This design was run with modified .lib files in place of the original ASAP7 PDK's. Gate delays, capacitances and power were changed (see the excerpt below), so these are not the results of the original ASAP7. The PDK's .lef, .gds and wire RC files are unchanged.

$ cat config.mk
export PLATFORM = asap7
export DESIGN_NAME = multiword_addsub
export DESIGN_NICKNAME = d
export VERILOG_FILES = /design/src/rtl/multiword_addsub.sv
export SDC_FILE = /design/constraint.sdc
export NUM_CORES = 1
export LEC_CHECK = 0
export BC_NLDM_LIB_FILES = /design/modified/asap7sc7p5t_AO_RVT_FF_nldm_211120.lib /design/modified/asap7sc7p5t_INVBUF_RVT_FF_nldm_220122.lib /design/modified/asap7sc7p5t_OA_RVT_FF_nldm_211120.lib /design/modified/asap7sc7p5t_SIMPLE_RVT_FF_nldm_211120.lib /design/modified/asap7sc7p5t_SEQ_RVT_FF_nldm_220123.lib
export BUFFER_PORTS_ARGS = -buffer_cell BUFx2_ASAP7_75t_R
export CAP_MARGIN = 20
export CELL_PAD_IN_SITES_DETAIL_PLACEMENT = 0
export CELL_PAD_IN_SITES_GLOBAL_PLACEMENT = 1
export CORE_ASPECT_RATIO = 0.5
export CORE_MARGIN = 1
export CORE_UTILIZATION = 45
export CORNER = BC
export DETAILED_ROUTE_END_ITERATION = 10
export PLACE_DENSITY_LB_ADDON = 0.12
export SYNTH_ARGS = -nofsm -noshare
export SYNTH_HDL_FRONTEND = slang
export SYNTH_SLANG_ARGS = --single-unit
$ cat constraint.sdc
# times in ps, capacitances in fF
create_clock -name clk -period 410 [get_ports clk]
set_clock_uncertainty 5 [all_clocks]
set_input_delay 82 -clock clk [delete_from_list [all_inputs] [get_ports clk]]
set_output_delay 82 -clock clk [all_outputs]
set_load 0.5 [all_outputs]
$ cat src/rtl/multiword_addsub.sv
// Word-serial multi-precision adder/subtractor: one width-bit word per cycle, LSW first,
// carry chained internally between words. Define MULTIWORD_ADDSUB_OVF_EN to add the ovf output.
module multiword_addsub #(
    parameter int width = 8,
    parameter int words = 4
) (
    input  logic             clk,
    input  logic             rst_n,
    input  logic             on_off,
    input  logic             start,
    input  logic             sub,
    input  logic [width-1:0] a,
    input  logic [width-1:0] b,
    input  logic             in_valid,
    output logic             in_ready,
    output logic [width-1:0] c,
    output logic             out_valid,
    input  logic             out_ready,
    output logic             out_last,
    output logic             carry_out,
`ifdef MULTIWORD_ADDSUB_OVF_EN
    output logic             ovf,
`endif
    output logic             busy
);

    localparam int CW = (words > 1) ? $clog2(words) : 1;
    localparam logic [CW-1:0] LAST_CNT = CW'(words - 1);

    typedef enum logic [1:0] {
        IDLE  = 2'd0,
        RUN   = 2'd1,
        DRAIN = 2'd2
    } state_t;

    state_t           state_q, state_d;
    logic [CW-1:0]    cnt_q, cnt_d;
    logic             cy_q, cy_d;
    logic             mode_q, mode_d;
    logic [width-1:0] c_q, c_d;
    logic             out_valid_q, out_valid_d;
    logic             out_last_q, out_last_d;
    logic             carry_out_q, carry_out_d;
`ifdef MULTIWORD_ADDSUB_OVF_EN
    logic             ovf_q, ovf_d;
    logic             msb_cin;
`endif

    logic [width-1:0] b_eff;
    logic [width:0]   sum;
    logic             accept;
    logic             xfer;

    // Handshake: valid/ready, a word moves on any cycle where both are high; on_off=0 blocks both sides.
    assign in_ready = on_off && (state_q == RUN) && (!out_valid_q || out_ready);
    assign accept   = in_valid && in_ready;
    assign xfer     = on_off && out_valid_q && out_ready;

    always_comb begin
        b_eff = mode_q ? ~b : b;
        sum   = {1'b0, a} + {1'b0, b_eff} + {{width{1'b0}}, cy_q};
    end

`ifdef MULTIWORD_ADDSUB_OVF_EN
    // Carry into the MSB recovered from the sum bit; overflow when it differs from carry out.
    assign msb_cin = a[width-1] ^ b_eff[width-1] ^ sum[width-1];
`endif

    always_comb begin
        state_d     = state_q;
        cnt_d       = cnt_q;
        cy_d        = cy_q;
        mode_d      = mode_q;
        c_d         = c_q;
        out_valid_d = out_valid_q;
        out_last_d  = out_last_q;
        carry_out_d = carry_out_q;
`ifdef MULTIWORD_ADDSUB_OVF_EN
        ovf_d       = ovf_q;
`endif
        if (on_off) begin
            case (state_q)
                IDLE: begin
                    if (start) begin
                        mode_d  = sub;
                        cy_d    = sub;
                        cnt_d   = '0;
                        state_d = RUN;
                    end
                end
                RUN: begin
                    if (xfer) out_valid_d = 1'b0;
                    if (accept) begin
                        c_d         = sum[width-1:0];
                        cy_d        = sum[width];
                        out_valid_d = 1'b1;
                        cnt_d       = cnt_q + 1'b1;
                        if (cnt_q == LAST_CNT) begin
                            out_last_d  = 1'b1;
                            carry_out_d = mode_q ? ~sum[width] : sum[width];
`ifdef MULTIWORD_ADDSUB_OVF_EN
                            ovf_d       = msb_cin ^ sum[width];
`endif
                            cnt_d       = '0;
                            state_d     = DRAIN;
                        end
                    end
                end
                DRAIN: begin
                    if (xfer && out_last_q) begin
                        out_valid_d = 1'b0;
                        out_last_d  = 1'b0;
                        state_d     = IDLE;
                    end
                end
                default: state_d = IDLE;
            endcase
        end
    end

    always_ff @(posedge clk or negedge rst_n) begin
        if (!rst_n) begin
            state_q     <= IDLE;
            cnt_q       <= '0;
            cy_q        <= 1'b0;
            mode_q      <= 1'b0;
            c_q         <= '0;
            out_valid_q <= 1'b0;
            out_last_q  <= 1'b0;
            carry_out_q <= 1'b0;
`ifdef MULTIWORD_ADDSUB_OVF_EN
            ovf_q       <= 1'b0;
`endif
        end else begin
            state_q     <= state_d;
            cnt_q       <= cnt_d;
            cy_q        <= cy_d;
            mode_q      <= mode_d;
            c_q         <= c_d;
            out_valid_q <= out_valid_d;
            out_last_q  <= out_last_d;
            carry_out_q <= carry_out_d;
`ifdef MULTIWORD_ADDSUB_OVF_EN
            ovf_q       <= ovf_d;
`endif
        end
    end

    assign c         = c_q;
    assign out_valid = out_valid_q;
    assign out_last  = out_last_q;
    assign carry_out = carry_out_q;
    assign busy      = (state_q != IDLE);
`ifdef MULTIWORD_ADDSUB_OVF_EN
    assign ovf       = ovf_q;
`endif

endmodule

$ cat asap7_excerpts/config.mk
# Excerpt of asap7/config.mk
# A value set with ?= is a default, which the design's own settings replace.
export DONT_USE_CELLS          = *x1p*_ASAP7* *xp*_ASAP7*
export DONT_USE_CELLS          += SDF* ICG*
export MIN_ROUTING_LAYER       ?= M2
export MIN_CLK_ROUTING_LAYER   ?= M4
export MAX_ROUTING_LAYER       ?= M7
$ cat asap7_excerpts/tech.lef
# Excerpt of asap7/lef/asap7_tech_1x_201209.lef
LAYER M1
  TYPE ROUTING ;
  DIRECTION VERTICAL ;
  PITCH 0.036 ;
  WIDTH 0.018 ;
END M1
LAYER M2
  TYPE ROUTING ;
  DIRECTION HORIZONTAL ;
  WIDTH 0.018 ;
  PITCH 0.045 0.036 ;
END M2
LAYER M3
  TYPE ROUTING ;
  DIRECTION VERTICAL ;
  PITCH 0.036 ;
  WIDTH 0.018 ;
END M3
LAYER M4
  TYPE ROUTING ;
  DIRECTION HORIZONTAL ;
  PITCH 0.048 ;
  WIDTH 0.024 ;
END M4
LAYER M5
  TYPE ROUTING ;
  DIRECTION VERTICAL ;
  PITCH 0.048 ;
  WIDTH 0.024 ;
END M5
LAYER M6
  TYPE ROUTING ;
  DIRECTION HORIZONTAL ;
  PITCH 0.064 ;
  WIDTH 0.032 ;
END M6
LAYER M7
  TYPE ROUTING ;
  DIRECTION VERTICAL ;
  PITCH 0.064 ;
  WIDTH 0.032 ;
  TYPE ROUTING ;
  DIRECTION VERTICAL ;
END M7
# Excerpt of asap7/lef/asap7sc7p5t_28_R_1x_220121a.lef
SITE asap7sc7p5t
  CLASS CORE ;
  SIZE 0.054 BY 0.270 ;
END asap7sc7p5t
$ cat asap7_excerpts/setRC.tcl
# Excerpt of asap7/setRC.tcl
# Resistance in kohm and capacitance in fF, per um of wire. Final timing uses extracted values instead.
set_layer_rc -layer M2 -resistance 4.62311E-02 -capacitance 1.84542E-01
set_layer_rc -layer M3 -resistance 3.63251E-02 -capacitance 1.53955E-01
set_layer_rc -layer M4 -resistance 2.03083E-02 -capacitance 1.89434E-01
set_layer_rc -layer M5 -resistance 1.93005E-02 -capacitance 1.71593E-01
set_layer_rc -layer M6 -resistance 1.18619E-02 -capacitance 1.76146E-01
set_layer_rc -layer M7 -resistance 1.25311E-02 -capacitance 1.47030E-01
set_wire_rc -signal -resistance 3.23151E-02 -capacitance 1.73323E-01
set_wire_rc -clock -resistance 5.13971E-02 -capacitance 1.44549E-01
$ cat asap7_excerpts/modified/cells.lib
/* Modified .lib (not the original ASAP7 values) */
/* An excerpt, not the whole library; the values are the modified ones that the flow read. It holds,
   for a selection of cell families, the type with the most total area after synthesis of run 1. It
   also covers part of the worst setup path after synthesis of run 1. Delay tables are given for
   some arcs of that path, cut to the rows and columns near its slews and loads. Where several
   tables fit an arc's edges, the slowest sets its delay; tables that set no delay on this path are
   left out. Further tables are examples, with their first few index points only. Units and nominal
   conditions, the same in each file, are given once. Everything else is left out. */
/* /design/modified/asap7sc7p5t_AO_RVT_FF_nldm_211120.lib (modified) */
library (asap7sc7p5t_AO_RVT_FF_nldm_211120) {
  delay_model : table_lookup;
  capacitive_load_unit (1,ff);
  leakage_power_unit : "1pW";
  time_unit : "1ps";
  voltage_unit : "1V";
  nom_voltage : 0.77;
  lu_table_template (delay_template_7x7_x1) {
    variable_1 : input_net_transition;
    variable_2 : total_output_net_capacitance;
  }
  cell (AO21x1_ASAP7_75t_R) {
    area : 0.08748;
    leakage_power () {
      value : 56.5904;
    }
    pin (Y) {
      direction : output;
      function : "(A1 * A2) + (B)";
      timing () {
        related_pin : "A1";
        timing_sense : positive_unate;
        timing_type : combinational;
        cell_rise (delay_template_7x7_x1) {
          index_1 ("5, 10, 20");
          index_2 ("0.72, 1.44");
          values ( \
            "8.73691, 10.3487", \
            "9.35901, 10.9734", \
            "10.389, 12.0329" \
          );
        }
      }
    }
    pin (A1) {
      direction : input;
      capacitance : 0.545607;
    }
    pin (A2) {
      direction : input;
      capacitance : 0.558072;
    }
    pin (B) {
      direction : input;
      capacitance : 0.558327;
    }
  }
}
/* /design/modified/asap7sc7p5t_INVBUF_RVT_FF_nldm_220122.lib (modified) */
library (asap7sc7p5t_INVBUF_RVT_FF_nldm_211120) {
  lu_table_template (delay_template_7x7_x1) {
    variable_1 : input_net_transition;
    variable_2 : total_output_net_capacitance;
  }
  power_lut_template (power_template_7x7_x1) {
    variable_1 : input_transition_time;
    variable_2 : total_output_net_capacitance;
  }
  cell (BUFx2_ASAP7_75t_R) {
    area : 0.0729;
    leakage_power () {
      value : 71.3225;
    }
    pin (Y) {
      direction : output;
      function : "A";
      timing () {
        related_pin : "A";
        timing_sense : positive_unate;
        timing_type : combinational;
        cell_rise (delay_template_7x7_x1) {
          index_1 ("10, 20, 40");
          index_2 ("2.88, 5.76, 11.52, 23.04");
          values ( \
            "14.6801, 18.2912, 25.1188, 38.5394", \
            "17.0722, 20.6742, 27.5008, 40.9309", \
            "20.4019, 24.0158, 30.9075, 44.3436" \
          );
        }
      }
    }
    pin (A) {
      direction : input;
      capacitance : 0.594353;
    }
  }
  cell (INVx1_ASAP7_75t_R) {
    area : 0.04374;
    leakage_power () {
      value : 30.6592;
    }
    pin (Y) {
      direction : output;
      function : "!A";
      timing () {
        related_pin : "A";
        timing_sense : negative_unate;
        timing_type : combinational;
        cell_rise (delay_template_7x7_x1) {
          index_1 ("10, 20");
          index_2 ("0.72, 1.44, 2.88");
          values ( \
            "5.22433, 6.9302, 9.94468", \
            "6.86221, 9.12813, 12.6987" \
          );
        }
      }
      internal_power () {
        related_pin : "A";
        rise_power (power_template_7x7_x1) {
          index_1 ("5, 10, 20");
          index_2 ("0.72, 1.44, 2.88");
          values ( \
            "0.156114, 0.160783, 0.164614", \
            "0.150311, 0.153121, 0.155965", \
            "0.152338, 0.153436, 0.154352" \
          );
        }
      }
    }
    pin (A) {
      direction : input;
      capacitance : 0.676879;
    }
  }
}
/* /design/modified/asap7sc7p5t_OA_RVT_FF_nldm_211120.lib (modified) */
library (asap7sc7p5t_OA_RVT_FF_nldm_211120) {
  lu_table_template (delay_template_7x7_x1) {
    variable_1 : input_net_transition;
    variable_2 : total_output_net_capacitance;
  }
  cell (OA211x2_ASAP7_75t_R) {
    area : 0.11664;
    pin (Y) {
      direction : output;
      function : "(A1 * B * C) + (A2 * B * C)";
      timing () {
        related_pin : "C";
        timing_sense : positive_unate;
        timing_type : combinational;
        when : "(A1 * A2 * B)";
        cell_fall (delay_template_7x7_x1) {
          index_1 ("10, 20, 40");
          index_2 ("1.44, 2.88");
          values ( \
            "25.8035, 28.4295", \
            "28.7562, 31.3865", \
            "35.1414, 37.7735" \
          );
        }
      }
    }
    pin (A1) {
      direction : input;
      capacitance : 0.573636;
    }
    pin (A2) {
      direction : input;
      capacitance : 0.604644;
    }
    pin (B) {
      direction : input;
      capacitance : 0.463238;
    }
    pin (C) {
      direction : input;
      capacitance : 0.474097;
    }
  }
  cell (OA21x2_ASAP7_75t_R) {
    area : 0.10206;
    leakage_power () {
      value : 142.072;
    }
    pin (Y) {
      direction : output;
      function : "(A1 * B) + (A2 * B)";
    }
    pin (A1) {
      direction : input;
      capacitance : 0.655458;
    }
    pin (A2) {
      direction : input;
      capacitance : 0.687399;
    }
    pin (B) {
      direction : input;
      capacitance : 0.6745;
    }
  }
}
/* /design/modified/asap7sc7p5t_SIMPLE_RVT_FF_nldm_211120.lib (modified) */
library (asap7sc7p5t_SIMPLE_RVT_FF_nldm_250407) {
  lu_table_template (delay_template_7x7) {
    variable_1 : input_net_transition;
    variable_2 : total_output_net_capacitance;
  }
  power_lut_template (power_template_7x7) {
    variable_1 : input_transition_time;
    variable_2 : total_output_net_capacitance;
  }
  cell (AND2x2_ASAP7_75t_R) {
    area : 0.08748;
    cell_leakage_power : 103.27;
    leakage_power () {
      value : 103.27;
    }
    pin (Y) {
      direction : output;
      function : "(A * B)";
      timing () {
        related_pin : "A";
        timing_sense : positive_unate;
        timing_type : combinational;
        cell_rise (delay_template_7x7) {
          index_1 ("5, 10, 20");
          index_2 ("1.44, 2.88");
          values ( \
            "14.0734, 16.4832", \
            "15.0128, 17.4203", \
            "16.6892, 19.1095" \
          );
        }
      }
    }
    pin (A) {
      direction : input;
      capacitance : 0.678632;
    }
    pin (B) {
      direction : input;
      capacitance : 0.692413;
    }
  }
  cell (FAx1_ASAP7_75t_R) {
    area : 0.20412;
    cell_leakage_power : 120.707;
    leakage_power () {
      value : 120.707;
    }
    pin (CON) {
      direction : output;
      function : "(!A * !B) + (!A * !CI) + (!B * !CI)";
      timing () {
        related_pin : "CI";
        timing_sense : negative_unate;
        timing_type : combinational;
        when : "(A * !B)";
        cell_fall (delay_template_7x7) {
          index_1 ("5, 10, 20, 40");
          index_2 ("0.72, 1.44, 2.88");
          values ( \
            "9.5606, 12.2056, 17.3816", \
            "10.8216, 13.4872, 18.6876", \
            "13.3503, 16.1001, 21.3147", \
            "16.7534, 20.3783, 26.5075" \
          );
        }
      }
    }
    pin (SN) {
      direction : output;
      function : "(A * B * !CI) + (A * !B * CI) + (!A * B * CI) + (!A * !B * !CI)";
    }
    pin (A) {
      direction : input;
      capacitance : 2.5541;
    }
    pin (B) {
      direction : input;
      capacitance : 2.80247;
    }
    pin (CI) {
      direction : input;
      capacitance : 2.06411;
    }
  }
  cell (NAND2x1_ASAP7_75t_R) {
    area : 0.08748;
    cell_leakage_power : 65.7205;
    leakage_power () {
      value : 65.7205;
    }
    pin (Y) {
      direction : output;
      function : "(!A) + (!B)";
      timing () {
        related_pin : "A";
        timing_sense : negative_unate;
        timing_type : combinational;
        cell_rise (delay_template_7x7) {
          index_1 ("5, 10, 20");
          index_2 ("0.72, 1.44");
          values ( \
            "5.89375, 7.41547", \
            "7.13942, 8.67023", \
            "9.34367, 11.1651" \
          );
        }
      }
    }
    pin (A) {
      direction : input;
      capacitance : 0.927923;
    }
    pin (B) {
      direction : input;
      capacitance : 0.929273;
    }
  }
  cell (NOR2x1_ASAP7_75t_R) {
    area : 0.08748;
    cell_leakage_power : 45.8729;
    leakage_power () {
      value : 45.8729;
    }
    pin (Y) {
      direction : output;
      function : "(!A * !B)";
      timing () {
        related_pin : "A";
        timing_sense : negative_unate;
        timing_type : combinational;
        cell_rise (delay_template_7x7) {
          index_1 ("5, 10, 20");
          index_2 ("0.72, 1.44, 2.88");
          values ( \
            "6.6585, 8.51233, 12.1382", \
            "7.85451, 9.76751, 13.4115", \
            "9.39535, 11.6762, 15.7253" \
          );
        }
      }
    }
    pin (A) {
      direction : input;
      capacitance : 0.980496;
    }
    pin (B) {
      direction : input;
      capacitance : 0.993771;
    }
  }
  cell (OR2x2_ASAP7_75t_R) {
    area : 0.08748;
    pin (Y) {
      direction : output;
      function : "(A) + (B)";
      timing () {
        related_pin : "B";
        timing_sense : positive_unate;
        timing_type : combinational;
        cell_fall (delay_template_7x7) {
          index_1 ("10, 20, 40");
          index_2 ("1.44, 2.88");
          values ( \
            "20.7274, 23.5957", \
            "24.2715, 27.1239", \
            "29.6663, 32.6226" \
          );
        }
      }
    }
    pin (A) {
      direction : input;
      capacitance : 0.602825;
    }
    pin (B) {
      direction : input;
      capacitance : 0.600644;
    }
  }
  cell (OR3x1_ASAP7_75t_R) {
    area : 0.08748;
    cell_leakage_power : 58.2454;
    leakage_power () {
      value : 58.2454;
    }
    pin (Y) {
      direction : output;
      function : "(A) + (B) + (C)";
    }
    pin (A) {
      direction : input;
      capacitance : 0.68638;
    }
    pin (B) {
      direction : input;
      capacitance : 0.643846;
    }
    pin (C) {
      direction : input;
      capacitance : 0.678581;
    }
  }
  cell (TIEHIx1_ASAP7_75t_R) {
    area : 0.04374;
    cell_leakage_power : 0.648635;
    leakage_power () {
      value : 0.648635;
    }
    pin (H) {
      direction : output;
      function : "1";
    }
  }
  cell (XNOR2x2_ASAP7_75t_R) {
    area : 0.16038;
    cell_leakage_power : 94.1626;
    leakage_power () {
      value : 94.1626;
    }
    pin (Y) {
      direction : output;
      function : "(A * B) + (!A * !B)";
      internal_power () {
        related_pin : "B";
        rise_power (power_template_7x7) {
          index_1 ("5, 10, 20");
          index_2 ("1.44, 2.88");
          values ( \
            "1.40939, 1.43163", \
            "1.39592, 1.41683", \
            "1.38776, 1.40909" \
          );
        }
      }
    }
    pin (A) {
      direction : input;
      capacitance : 1.40691;
    }
    pin (B) {
      direction : input;
      capacitance : 1.31864;
    }
  }
  cell (XOR2x2_ASAP7_75t_R) {
    area : 0.16038;
    pin (Y) {
      direction : output;
      function : "(A * !B) + (!A * B)";
      timing () {
        related_pin : "A";
        timing_sense : non_unate;
        timing_type : combinational;
        cell_rise (delay_template_7x7) {
          index_1 ("20, 40");
          index_2 ("1.44, 2.88, 5.76");
          values ( \
            "19.0127, 20.8297, 23.9164", \
            "21.6581, 23.4607, 26.5395" \
          );
        }
      }
    }
    pin (A) {
      direction : input;
      capacitance : 1.29457;
    }
    pin (B) {
      direction : input;
      capacitance : 1.40626;
    }
  }
}
/* /design/modified/asap7sc7p5t_SEQ_RVT_FF_nldm_220123.lib (modified) */
library (asap7sc7p5t_SEQ_RVT_FF_nldm_220123) {
  lu_table_template (delay_template_7x7) {
    variable_1 : input_net_transition;
    variable_2 : total_output_net_capacitance;
  }
  power_lut_template (passive_power_template_7x1) {
    variable_1 : input_transition_time;
  }
  cell (DFFASRHQNx1_ASAP7_75t_R) {
    area : 0.37908;
    leakage_power () {
      value : 122.029;
    }
    pin (QN) {
      direction : output;
      function : "IQN";
      timing () {
        related_pin : "CLK";
        timing_sense : non_unate;
        timing_type : rising_edge;
        cell_rise (delay_template_7x7) {
          index_1 ("5, 10, 20");
          index_2 ("1.44, 2.88, 5.76, 11.52");
          values ( \
            "24.6902, 28.2463, 34.1499, 44.1923", \
            "25.6206, 29.1784, 35.0807, 45.1457", \
            "27.2726, 30.8301, 36.7343, 46.7955" \
          );
        }
      }
    }
    pin (CLK) {
      direction : input;
      capacitance : 0.457868;
      internal_power () {
        when : "(!D * !RESETN * !SETN * !QN)";
        rise_power (passive_power_template_7x1) {
          index_1 ("5, 10");
          values ( \
            "0.404745, 0.398889" \
          );
        }
      }
    }
    pin (D) {
      direction : input;
      capacitance : 0.56732;
    }
    pin (RESETN) {
      direction : input;
      capacitance : 0.730647;
    }
    pin (SETN) {
      direction : input;
      capacitance : 1.05966;
    }
    ff (IQN,IQNN) {
      clear : "!SETN";
      clocked_on : "CLK";
      next_state : "!D";
      preset : "!RESETN";
    }
  }
}
Results with the modified .lib:
# Cells and area after synthesis of run 1, for the excerpt's cell types
# synth_cell_usage
lib_cell,count,area_um2
DFFASRHQNx1,17,6.444
XNOR2x2,12,1.925
INVx1,30,1.312
OA21x2,12,1.225
AO21x1,12,1.050
OA211x2,9,1.050
AND2x2,11,0.962
XOR2x2,4,0.642
FAx1,3,0.612
BUFx2,7,0.510
NAND2x1,5,0.437
NOR2x1,5,0.437
OR3x1,5,0.437
OR2x2,2,0.175
TIEHIx1,1,0.044
other types (21),43,5.365
total,178,22.628

# Slew, load and delay along the worst setup path after synthesis of run 1
# No wires, ideal clock.
# synth_path_start
kind,register -> register
launch_clk_at_ps,0.0
# synth_path_arcs
lib_cell,pins,edge_in_out,input_transition_ps,output_load_fF,arc_delay_ps
DFFASRHQNx1,CLK to QN,rise to rise,0.0,3.00,27.6
BUFx2,A to Y,rise to rise,17.2,8.23,22.9
BUFx2,A to Y,rise to rise,24.0,12.36,29.2
XOR2x2,A to Y,rise to rise,34.7,2.06,21.7
FAx1,CI to CON,rise to fall,7.7,0.68,10.1
INVx1,A to Y,fall to rise,16.6,2.06,9.9
FAx1,CI to CON,rise to fall,12.9,2.75,19.0
OR4x1,A to Y,fall to fall,30.7,1.13,34.8
OA211x2,C to Y,fall to fall,14.5,1.64,27.5
OR2x2,B to Y,fall to fall,10.6,2.19,22.4
XNOR2x1,A to Y,fall to rise,11.5,0.69,6.4
OA21x2,A2 to Y,rise to rise,7.9,0.57,13.0
# synth_capture
t_arrival_ps,244.4
t_required_ps,396.1
setup_slack_ps,151.7

Results with the modified .lib:
==> flow_metrics.tcl, run 1 <==
set metrics [dict create \
    status "completed" \
    layout-drive-gt1-share_pct 43.7 \
    timing.final.ws_setup_ps 155 \
    globalRouteOverflowTotal 0 \
    cts_max_level 1 \
    cpMostUsedCell "FAx1" \
    grt_max_degree 23 \
    ys_warn_count 1 \
    start_kind "flop" \
    slowest_stage "DFFASRHQNx1" \
    required_ps 426 \
    place_hpwl_um 315 \
    rsz0062_at_grt "no" \
    root_buffer "BUFx2" \
    period_needed_ps 255 \
    gp_congestion 0.488 \
    dieArea_um2 84.4 \
    end_kind "flop" \
    drv_cap 0 \
    drc_errors 0 \
    peakVddDrop_uv 6430 \
    pin_count 36 \
    rows 18 \
    dr_total_vias 1626 \
    area_delta_synth_final_pct 16.0 \
    synth_seq_cells 17 \
    grt_pass1_vias 1543 \
    vias_per_cell 6.30 \
    crit_type "flop to flop" \
    drtIter0Drc 29 \
    drt-total-wl_um 397 \
    synth_top_area_share_pct 28.5 \
    min_path_type "flop to flop" \
    synthesis.instances 178 \
    postCtsHoldBufs 0 \
    synth_commonest_cells "30 x INVx1, 17 x DFFASRHQNx1, 12 x AO21x1, 12 x OA21x2, 12 x XNOR2x2" \
    hold_violations 0 \
    postSynth.asyncResetShare_pct 100 \
    timing.final.max_slew_violations 0 \
    place_ws_ps 137 \
    postRouteAntennaNets 0 \
    clk_pin_slew_ps 18 \
    nNetsFinal 249 \
    p_leak_nw 12.1 \
    tns_ps 0 \
    start_util_pct 46.6 \
    cts_made_buffers 3 \
    synth_most_common_cell "INVx1" \
    fill_cells 307 \
    grt_first_pass_wirelength_um 672 \
    port_buffers 35 \
    cpPeakStageDelay_ps 66 \
    finalSetupViolations 0 \
    yosysTopAreaCell "DFFASRHQNx1" \
    netlist_top_cells_area "DFFASRHQNx1 28%, XNOR2x2 8.5%, INVx1 5.8%, OA21x2 5.4%, AO21x1 4.6%" \
    clock_path_buffers 2 \
    synth-seq-area-share_pct 28.5 \
    tightest_slew_ps 106 \
    grt_usage_pct 6.03 \
    cts_setup_buffers 0 \
    postCtsResizedCells 0 \
    yosysUniqueCellTypes 36 \
    maxSlewHeadroom_pct 66.9 \
    firstDrtPassIters 2 \
    wl_per_cell_um 1.54 \
    worst-path-max-fanout 22 \
    clk_latency_ps 28 \
    path_cells "XOR2x2 > FAx1 > INVx1 > FAx1 > OR4x1 > OA211x2 > OR2x2 > XNOR2x1 > OA21x2" \
    cts_sinks 17 \
    post-place-cells 254 \
    cp.arrival_ps 271 \
    stdcell_count 258 \
    seq_area_um2 6.44 \
    synth_flop_cell "DFFASRHQNx1" \
    syn_area_um2 22.6 \
    antennaDiodeCount 0 \
    multi_input_area_um2 13.9 \
    tritoncts "built" \
    cp.buffers_inverters 1 \
    cp_top_family "flip-flops" \
    core_um2 48.6 \
    clock.fmax_mhz 3930 \
    dieHeight_um 7.01 \
    powerDensity_nw_per_um2 21100 \
    finalCritPeriodShare_pct 62.1 \
    die_w_um 12.0 \
    synth_area_per_cell_um2 0.127 \
]
worst reg2reg max path: cells and delay by family, from the launching register on:
| kind | cells | stage delay, ps |
|---|---|---|
| flops | 1 | 66 |
| compound gates | 2 | 41 |
| xor+xnor | 2 | 37 |
| simple gates | 2 | 59 |
| buf+inv | 1 | 10 |
| fa+ha+maj | 2 | 30 |
routing by layer:
metal / global-route usage [%] / wire (um) / up-vias
M1: - / - / 656
M2: 14.8 / 173 / 864
M3: 10.7 / 171 / 84
M4: 2.28 / 36 / 22
M5: 1.93 / 16 / 0
M6: 0 / 0 / 0
M7: 0 / 0 / -
cells in the final DEF, fill, tap and decap left out, drive strengths merged:
cell and n:
BUF 39, INV 30, DFFASRHQN 17, TIEHI 17
XNOR2 14, AO21 13, OA21 12, AND2 11
OA211 9, AND3 9, AOI21 6, NAND2 5
OR3 5, NOR2 5, OAI21 5, XOR2 4
FA 3, MAJ 2, OR2 2, AND4 2
OR4 1, NOR3 1, AO221 1, AO22 1
AO32 1, AOI211 1, OA22 1, OA31 1
OA222 1, OAI22 1, AO31 1, AOI22 1
logic make-up (layout without fill, tap and decap cells):
kind of cell             Yosys count  in the layout  synth area share [%]
flip-flops                        17             17                  28.5
other                              1             17                 0.193
XOR/XNOR                          18             18                  12.9
AO/OA/AOI/OAI                     55             55                  28.1
adder cells (fa/ha/maj)            5              5                  3.87
buffers and inverters             41             69                  10.1
AND/OR/NAND/NOR                   41             41                  16.4
cell type report:
class                      instances  share of cell area (%)
clock buffer                       4                    1.11
tie                               17                    2.83
inverter                          30                    5.00
sequential                        17                    24.6
multi-input combinational        119                    52.8
timing repair buffer              35                    9.72
tap                               36                    4.00
registers in the layout, indices dropped and copies added, names as in the netlist:
register and cells:
out_last 1, mode_q 1, cy_q 1, state_q 2, carry_out 1, c 8
cnt_q 2, out_valid 1
worst paths after layout:
path | start | to | slack (ps) | depth (start not counted)
max | mode_q$_DFFE_PN0P_ | c[6]$_DFFE_PN0P_ | 155 | 9
min | out_last$_DFFE_PN0P_ | out_last$_DFFE_PN0P_ | 19 | 1
max reg2reg | mode_q$_DFFE_PN0P_ | c[6]$_DFFE_PN0P_ | 155 | 9
min reg2reg | out_last$_DFFE_PN0P_ | out_last$_DFFE_PN0P_ | 19 | 1
max in group asynchronous | rst_n | c[6]$_DFFE_PN0P_ | 331 | 1
min in group asynchronous | rst_n | c[1]$_DFFE_PN0P_ | 59 | 1
power by group:
group          switching (mW)  internal [mW]
Combinational           0.128          0.229
Sequential             0.0346          0.123
Clock                  0.0185         0.0206
Total                   0.181          0.373
stage by stage:
stage	area [um^2]	hold WS, ps	power, mW	utilization (%)
2_1_floorplan	23.3	17.2	0.465	-
3_3_place_gp	26.0	18.2	0.518	53.5
3_5_place_dp	26.0	19.2	0.520	53.5
4_1_cts	26.2	19.3	0.559	54.1
5_1_grt	26.2	20.1	0.575	54.1
6_report	26.2	18.9	0.554	54.1
(Power assumes the default switching activity.)
==> run 2: changes to the inputs <==
CORE_UTILIZATION = 39   (was 45)
clock period = 220 ps   (was 410 ps; I/O delays follow)
Results with the modified .lib:
==> run 2 against run 1 <==
Register-to-register slack worse by 150 ps. Final area is 3.1% higher. Power is 98% higher. Wire length is 5.3% higher. Die area is 12% higher. Sequential power is 69% higher. Non-clock buffer count is 7 higher. Worst setup slack worse by 150 ps. Maximum frequency is 20% higher. Largest power group unchanged.
==> flow_metrics.tcl, run 2 (synthesized netlist as in run 1, its figures left out) <==
set metrics [dict create \
    rows 19 \
    slowest_stage "OR4x1" \
    placed_cell_area_um2 26.7 \
    wl_per_cell_um 1.57 \
    place_ws_ps -16.3 \
    core_um2 55.1 \
    cp_top_family "simple AND/OR/NAND/NOR gates" \
    end_kind "flop" \
    firstDrtPassIters 2 \
    post-place-cells 263 \
    r2r_end "c[6]$_DFFE_PN0P_" \
    cp.depth 8 \
    grt_max_degree 22 \
    port_buffers 35 \
    gp_congestion 0.502 \
    worst-path-max-fanout 21 \
    period_needed_ps 212 \
    cp.buffers_inverters 1 \
    clk_pin_slew_ps 13 \
    drt-total-wl_um 418 \
    finalCritPeriodShare_pct 96.4 \
    layout_commonest_cell "BUFx2" \
    dr_wl_m3_um 181 \
    pin_count 36 \
    cpPeakStageDelay_ps 37 \
    status "completed" \
    start_kind "flop" \
    maxSlewHeadroom_pct 85.3 \
    r2r_cells 8 \
    drv_cap 0 \
    rsz0062_at_grt "no" \
    clock.fmax_mhz 4720 \
    p_leak_nw 12.6 \
    timing.final.max_slew_violations 0 \
    cts_made_buffers 3 \
    postRouteAntennaNets 0 \
    peakVddDrop_uv 16400 \
    cts_setup_buffers 0 \
    cts_sinks 17 \
    fin_total_pwr_mw 1.10 \
    path_cells "BUFx6f > XOR2x2 > FAx1 > OR4x1 > OA211x2 > OR2x2 > XNOR2x1 > OA21x2" \
    clk_latency_ps 33 \
    cp.arrival_ps 233 \
    area_delta_synth_final_pct 19.6 \
    dr_total_vias 1662 \
    required_ps 241 \
    root_buffer "BUFx4" \
    dieHeight_um 7.39 \
    drc_errors 0 \
    cts_max_level 1 \
    m2_length_um 181 \
    rrSetupSlack_ps 8 \
    grt_usage_pct 5.71 \
    antennaDiodeCount 0 \
    min_path_type "input pin to asynchronous set/reset pin" \
    die_w_um 12.8 \
    wl_m4_um 34 \
    postCtsHoldBufs 0 \
    powerDensity_nw_per_um2 40600 \
    grt_first_pass_wirelength_um 691 \
    final_cell_mix "36 x BUFx2, 30 x INVx1, 17 x DFFASRHQNx1, 17 x TIEHIx1" \
    vias_per_cell 6.22 \
    stdcell_count 267 \
    r2r-start "mode_q$_DFFE_PN0P_" \
    drtIter0Drc 35 \
    nNetsFinal 256 \
    layout-drive-gt1-share_pct 45.4 \
    place_hpwl_um 335 \
    dieArea_um2 94.3 \
    crit_type "flop to flop" \
    tritoncts "built" \
    timing.final.ws_setup_ps 7.95 \
    hold_violations 0 \
    grt_pass1_vias 1627 \
    clock_path_buffers 2 \
    largest_register_ffs 8 \
    tightest_slew_ps 47.2 \
    postCtsResizedCells 0 \
    finalInstanceArea_um2 27.1 \
    start_util_pct 41.0 \
    globalRouteOverflowTotal 0 \
    finalSetupViolations 0 \
]
[run 2: worst max path at each step]
stage	endpoint	from
finish	c[6]$_DFFE_PN0P_	mode_q$_DFFE_PN0P_
global route	c[6]$_DFFE_PN0P_	mode_q$_DFFE_PN0P_
CTS	c[6]$_DFFE_PN0P_	mode_q$_DFFE_PN0P_
detailed placement	c[6]$_DFFE_PN0P_	b[0]
global placement	c[6]$_DFFE_PN0P_	b[0]
floorplan	c[6]$_DFFE_PN0P_	mode_q$_DFFE_PN0P_
[run 2: per-layer routing]
| layer | vias to the layer above | track usage (%) | share of wire [%] |
|---|---|---|---|
| M2 | 893 | 13.0 | 43 |
| M3 | 77 | 11.0 | 43 |
| M4 | 20 | 1.64 | 8.1 |
| M5 | 0 | 2.29 | 4.8 |
| M6 | 0 | 0 | 0 |
| M7 | - | 0 | 0 |
| M1 | 672 | - | - |
[run 2: per-stage QoR]
step / utilization, % / hold slack (ps) / setup TNS [ps]
2_1_floorplan: - / 17.2 / -37.0
3_3_place_gp: 48.4 / 18.3 / -31.5
3_5_place_dp: 48.4 / 18.3 / -38.8
4_1_cts: 49.1 / 17.3 / 0
5_1_grt: 49.1 / 17.5 / 0
6_report: 49.1 / 16.6 / 0
[run 2: area by class of cell]
cell class / count / area [um^2]
clock buffers: 4 / 0.379
repair buffers: 42 / 3.22
fillers: 319 / 28.1
multi-input cells: 119 / 13.9
flip-flops and latches: 17 / 6.44
tie cells: 17 / 0.744
well taps: 38 / 1.11
inverters: 30 / 1.31
[run 2: power breakdown]
part	switching [mW]	total, mW	leakage, nW	internal (mW)
Combinational	0.275	0.735	11.1	0.461
Clock	0.0357	0.0967	0.223	0.0610
Sequential	0.0364	0.267	1.28	0.231
==> run 3: changes to the inputs <==
CORE_UTILIZATION = 43   (was 39)
clock period = 230 ps   (was 220 ps; I/O delays follow)
Results with the modified .lib:
==> run 3 against run 2 <==
Power is 7.3% lower. Combinational power shrank 7.9%. Register-to-register slack improved by 10 ps. Non-clock buffer count decreased by 3. Final cell count shrank 1.9%. Final area decreased by 1.5%. Critical path type unchanged. Critical endpoint unchanged.
==> flow_metrics.tcl, run 3 (synthesized netlist as in run 1, its figures left out) <==
set metrics [dict create \
    status "completed" \
    dr_wl_m3_um 181 \
    wl_m4_um 34 \
    maxSlewHeadroom_pct 85.0 \
    cts_sinks 17 \
    cts_setup_buffers 0 \
    largest_register_ffs 8 \
    start_kind "flop" \
    cp_top_family "simple AND/OR/NAND/NOR gates" \
    r2r-start "mode_q$_DFFE_PN0P_" \
    grt_usage_pct 5.79 \
    cp.arrival_ps 229 \
    die_w_um 12.3 \
    cpMostUsedCell "FAx1" \
    timing.final.max_slew_violations 0 \
    rsz0062_at_grt "no" \
    cp.depth 9 \
    powerDensity_nw_per_um2 38200 \
    drc_errors 0 \
    end_kind "flop" \
    root_buffer "BUFx2" \
    grt_first_pass_wirelength_um 656 \
    m2_length_um 164 \
    drtIter0Drc 29 \
    min_path_type "flop to flop" \
    nNetsFinal 253 \
    drt-total-wl_um 397 \
    drv_cap 0 \
    place_hpwl_um 323 \
    slowest_stage "OR4x1" \
    min_to "out_last$_DFFE_PN0P_" \
    clk_latency_ps 28 \
    cp.buffers_inverters 1 \
    path_cells "XOR2x2 > FAx1 > INVx1 > FAx1 > OR4x1 > OA211x2 > OR2x2 > XNOR2x1 > OA21x2" \
    cpPeakStageDelay_ps 37 \
    post-place-cells 258 \
    clock.fmax_mhz 4720 \
    postRouteAntennaNets 0 \
    postCtsHoldBufs 0 \
    vias_per_cell 6.30 \
    tritoncts "built" \
    pin_count 36 \
    hold_violations 0 \
    clock_path_buffers 2 \
    layout_commonest_cell "BUFx2" \
    placed_cell_area_um2 26.3 \
    postCtsResizedCells 0 \
    worst-path-max-fanout 3 \
    antennaDiodeCount 0 \
    area_delta_synth_final_pct 17.8 \
    rrSetupSlack_ps 18 \
    tightest_slew_ps 48.1 \
    wl_per_cell_um 1.52 \
    globalRouteOverflowTotal 0 \
    worstHoldPathCells 1 \
    cts_max_level 1 \
    finish.utilization_pct 53.8 \
    port_buffers 35 \
    grt_pass1_vias 1551 \
    gp_congestion 0.497 \
    firstDrtPassIters 2 \
    grt_max_degree 21 \
    finalCritPeriodShare_pct 92.1 \
    dr_total_vias 1651 \
    start_util_pct 45.6 \
    period_needed_ps 212 \
    required_ps 247 \
    final_cell_mix "38 x BUFx2, 30 x INVx1, 17 x DFFASRHQNx1, 17 x TIEHIx1" \
    crit_type "flop to flop" \
    core_um2 49.6 \
    r2r_cells 9 \
    r2r_end "c[6]$_DFFE_PN0P_" \
    peakVddDrop_uv 13300 \
    clk_pin_slew_ps 18 \
    finalInstanceArea_um2 26.7 \
    layout-drive-gt1-share_pct 44.7 \
    p_leak_nw 12.4 \
    finalSetupViolations 0 \
    dieArea_um2 87.4 \
    rows 18 \
    stdcell_count 262 \
    dieHeight_um 7.13 \
    cts_made_buffers 3 \
    min_from "out_last$_DFFE_PN0P_" \
]
[run 3: through the flow]
step                      hold slack [ps]  TNS (ps)  total power, mW  setup WS, ps
final                                18.1         0             1.02          18.2
after CTS                            18.2         0             1.03          16.5
after global placement               18.2     -8.76            0.940         -5.74
after detailed placement             18.2     -11.2            0.942         -7.01
after floorplan                      17.2     -8.60            0.857         -6.37
after global routing                 19.1         0             1.05          11.3
[run 3: report_power, final]
| group | switching, mW | total, mW | internal, mW |
|---|---|---|---|
| Sequential | 0.0358 | 0.256 | 0.220 |
| Clock | 0.0344 | 0.0861 | 0.0518 |
| Combinational | 0.256 | 0.677 | 0.421 |
[run 3: how the worst max path moves through the flow]
stage	start	end
2_1_floorplan	mode_q$_DFFE_PN0P_	c[6]$_DFFE_PN0P_
3_3_place_gp	b[0]	c[6]$_DFFE_PN0P_
3_5_place_dp	b[0]	c[6]$_DFFE_PN0P_
4_1_cts	mode_q$_DFFE_PN0P_	c[6]$_DFFE_PN0P_
5_1_grt	mode_q$_DFFE_PN0P_	c[6]$_DFFE_PN0P_
6_report	mode_q$_DFFE_PN0P_	c[6]$_DFFE_PN0P_
[run 3: routing by layer]
layer,GRT usage [%],share of wire [%],vias to the layer above
M6,0,0,0
M5,2.05,4.3,0
M2,13.1,41,888
M1,-,-,664
M4,2.15,8.6,22
M3,11.1,46,77
M7,0,0,-
[run 3: worst reg2reg max path, stage by stage (launching register included)]
cell and delay [ps]:
DFFASRHQNx1 32, XOR2x2 20, FAx1 10, INVx1 11
FAx1 20, OR4x1 37, OA211x2 26, OR2x2 23
XNOR2x1 7, OA21x2 13
[run 3: layout make-up]
class	count	area [um^2]
clock buffers	4	0.365
fillers	279	22.9
inverters	30	1.31
multi-input cells	119	13.9
flip-flops and latches	17	6.44
well taps	36	1.05
tie cells	17	0.744
repair buffers	39	2.90
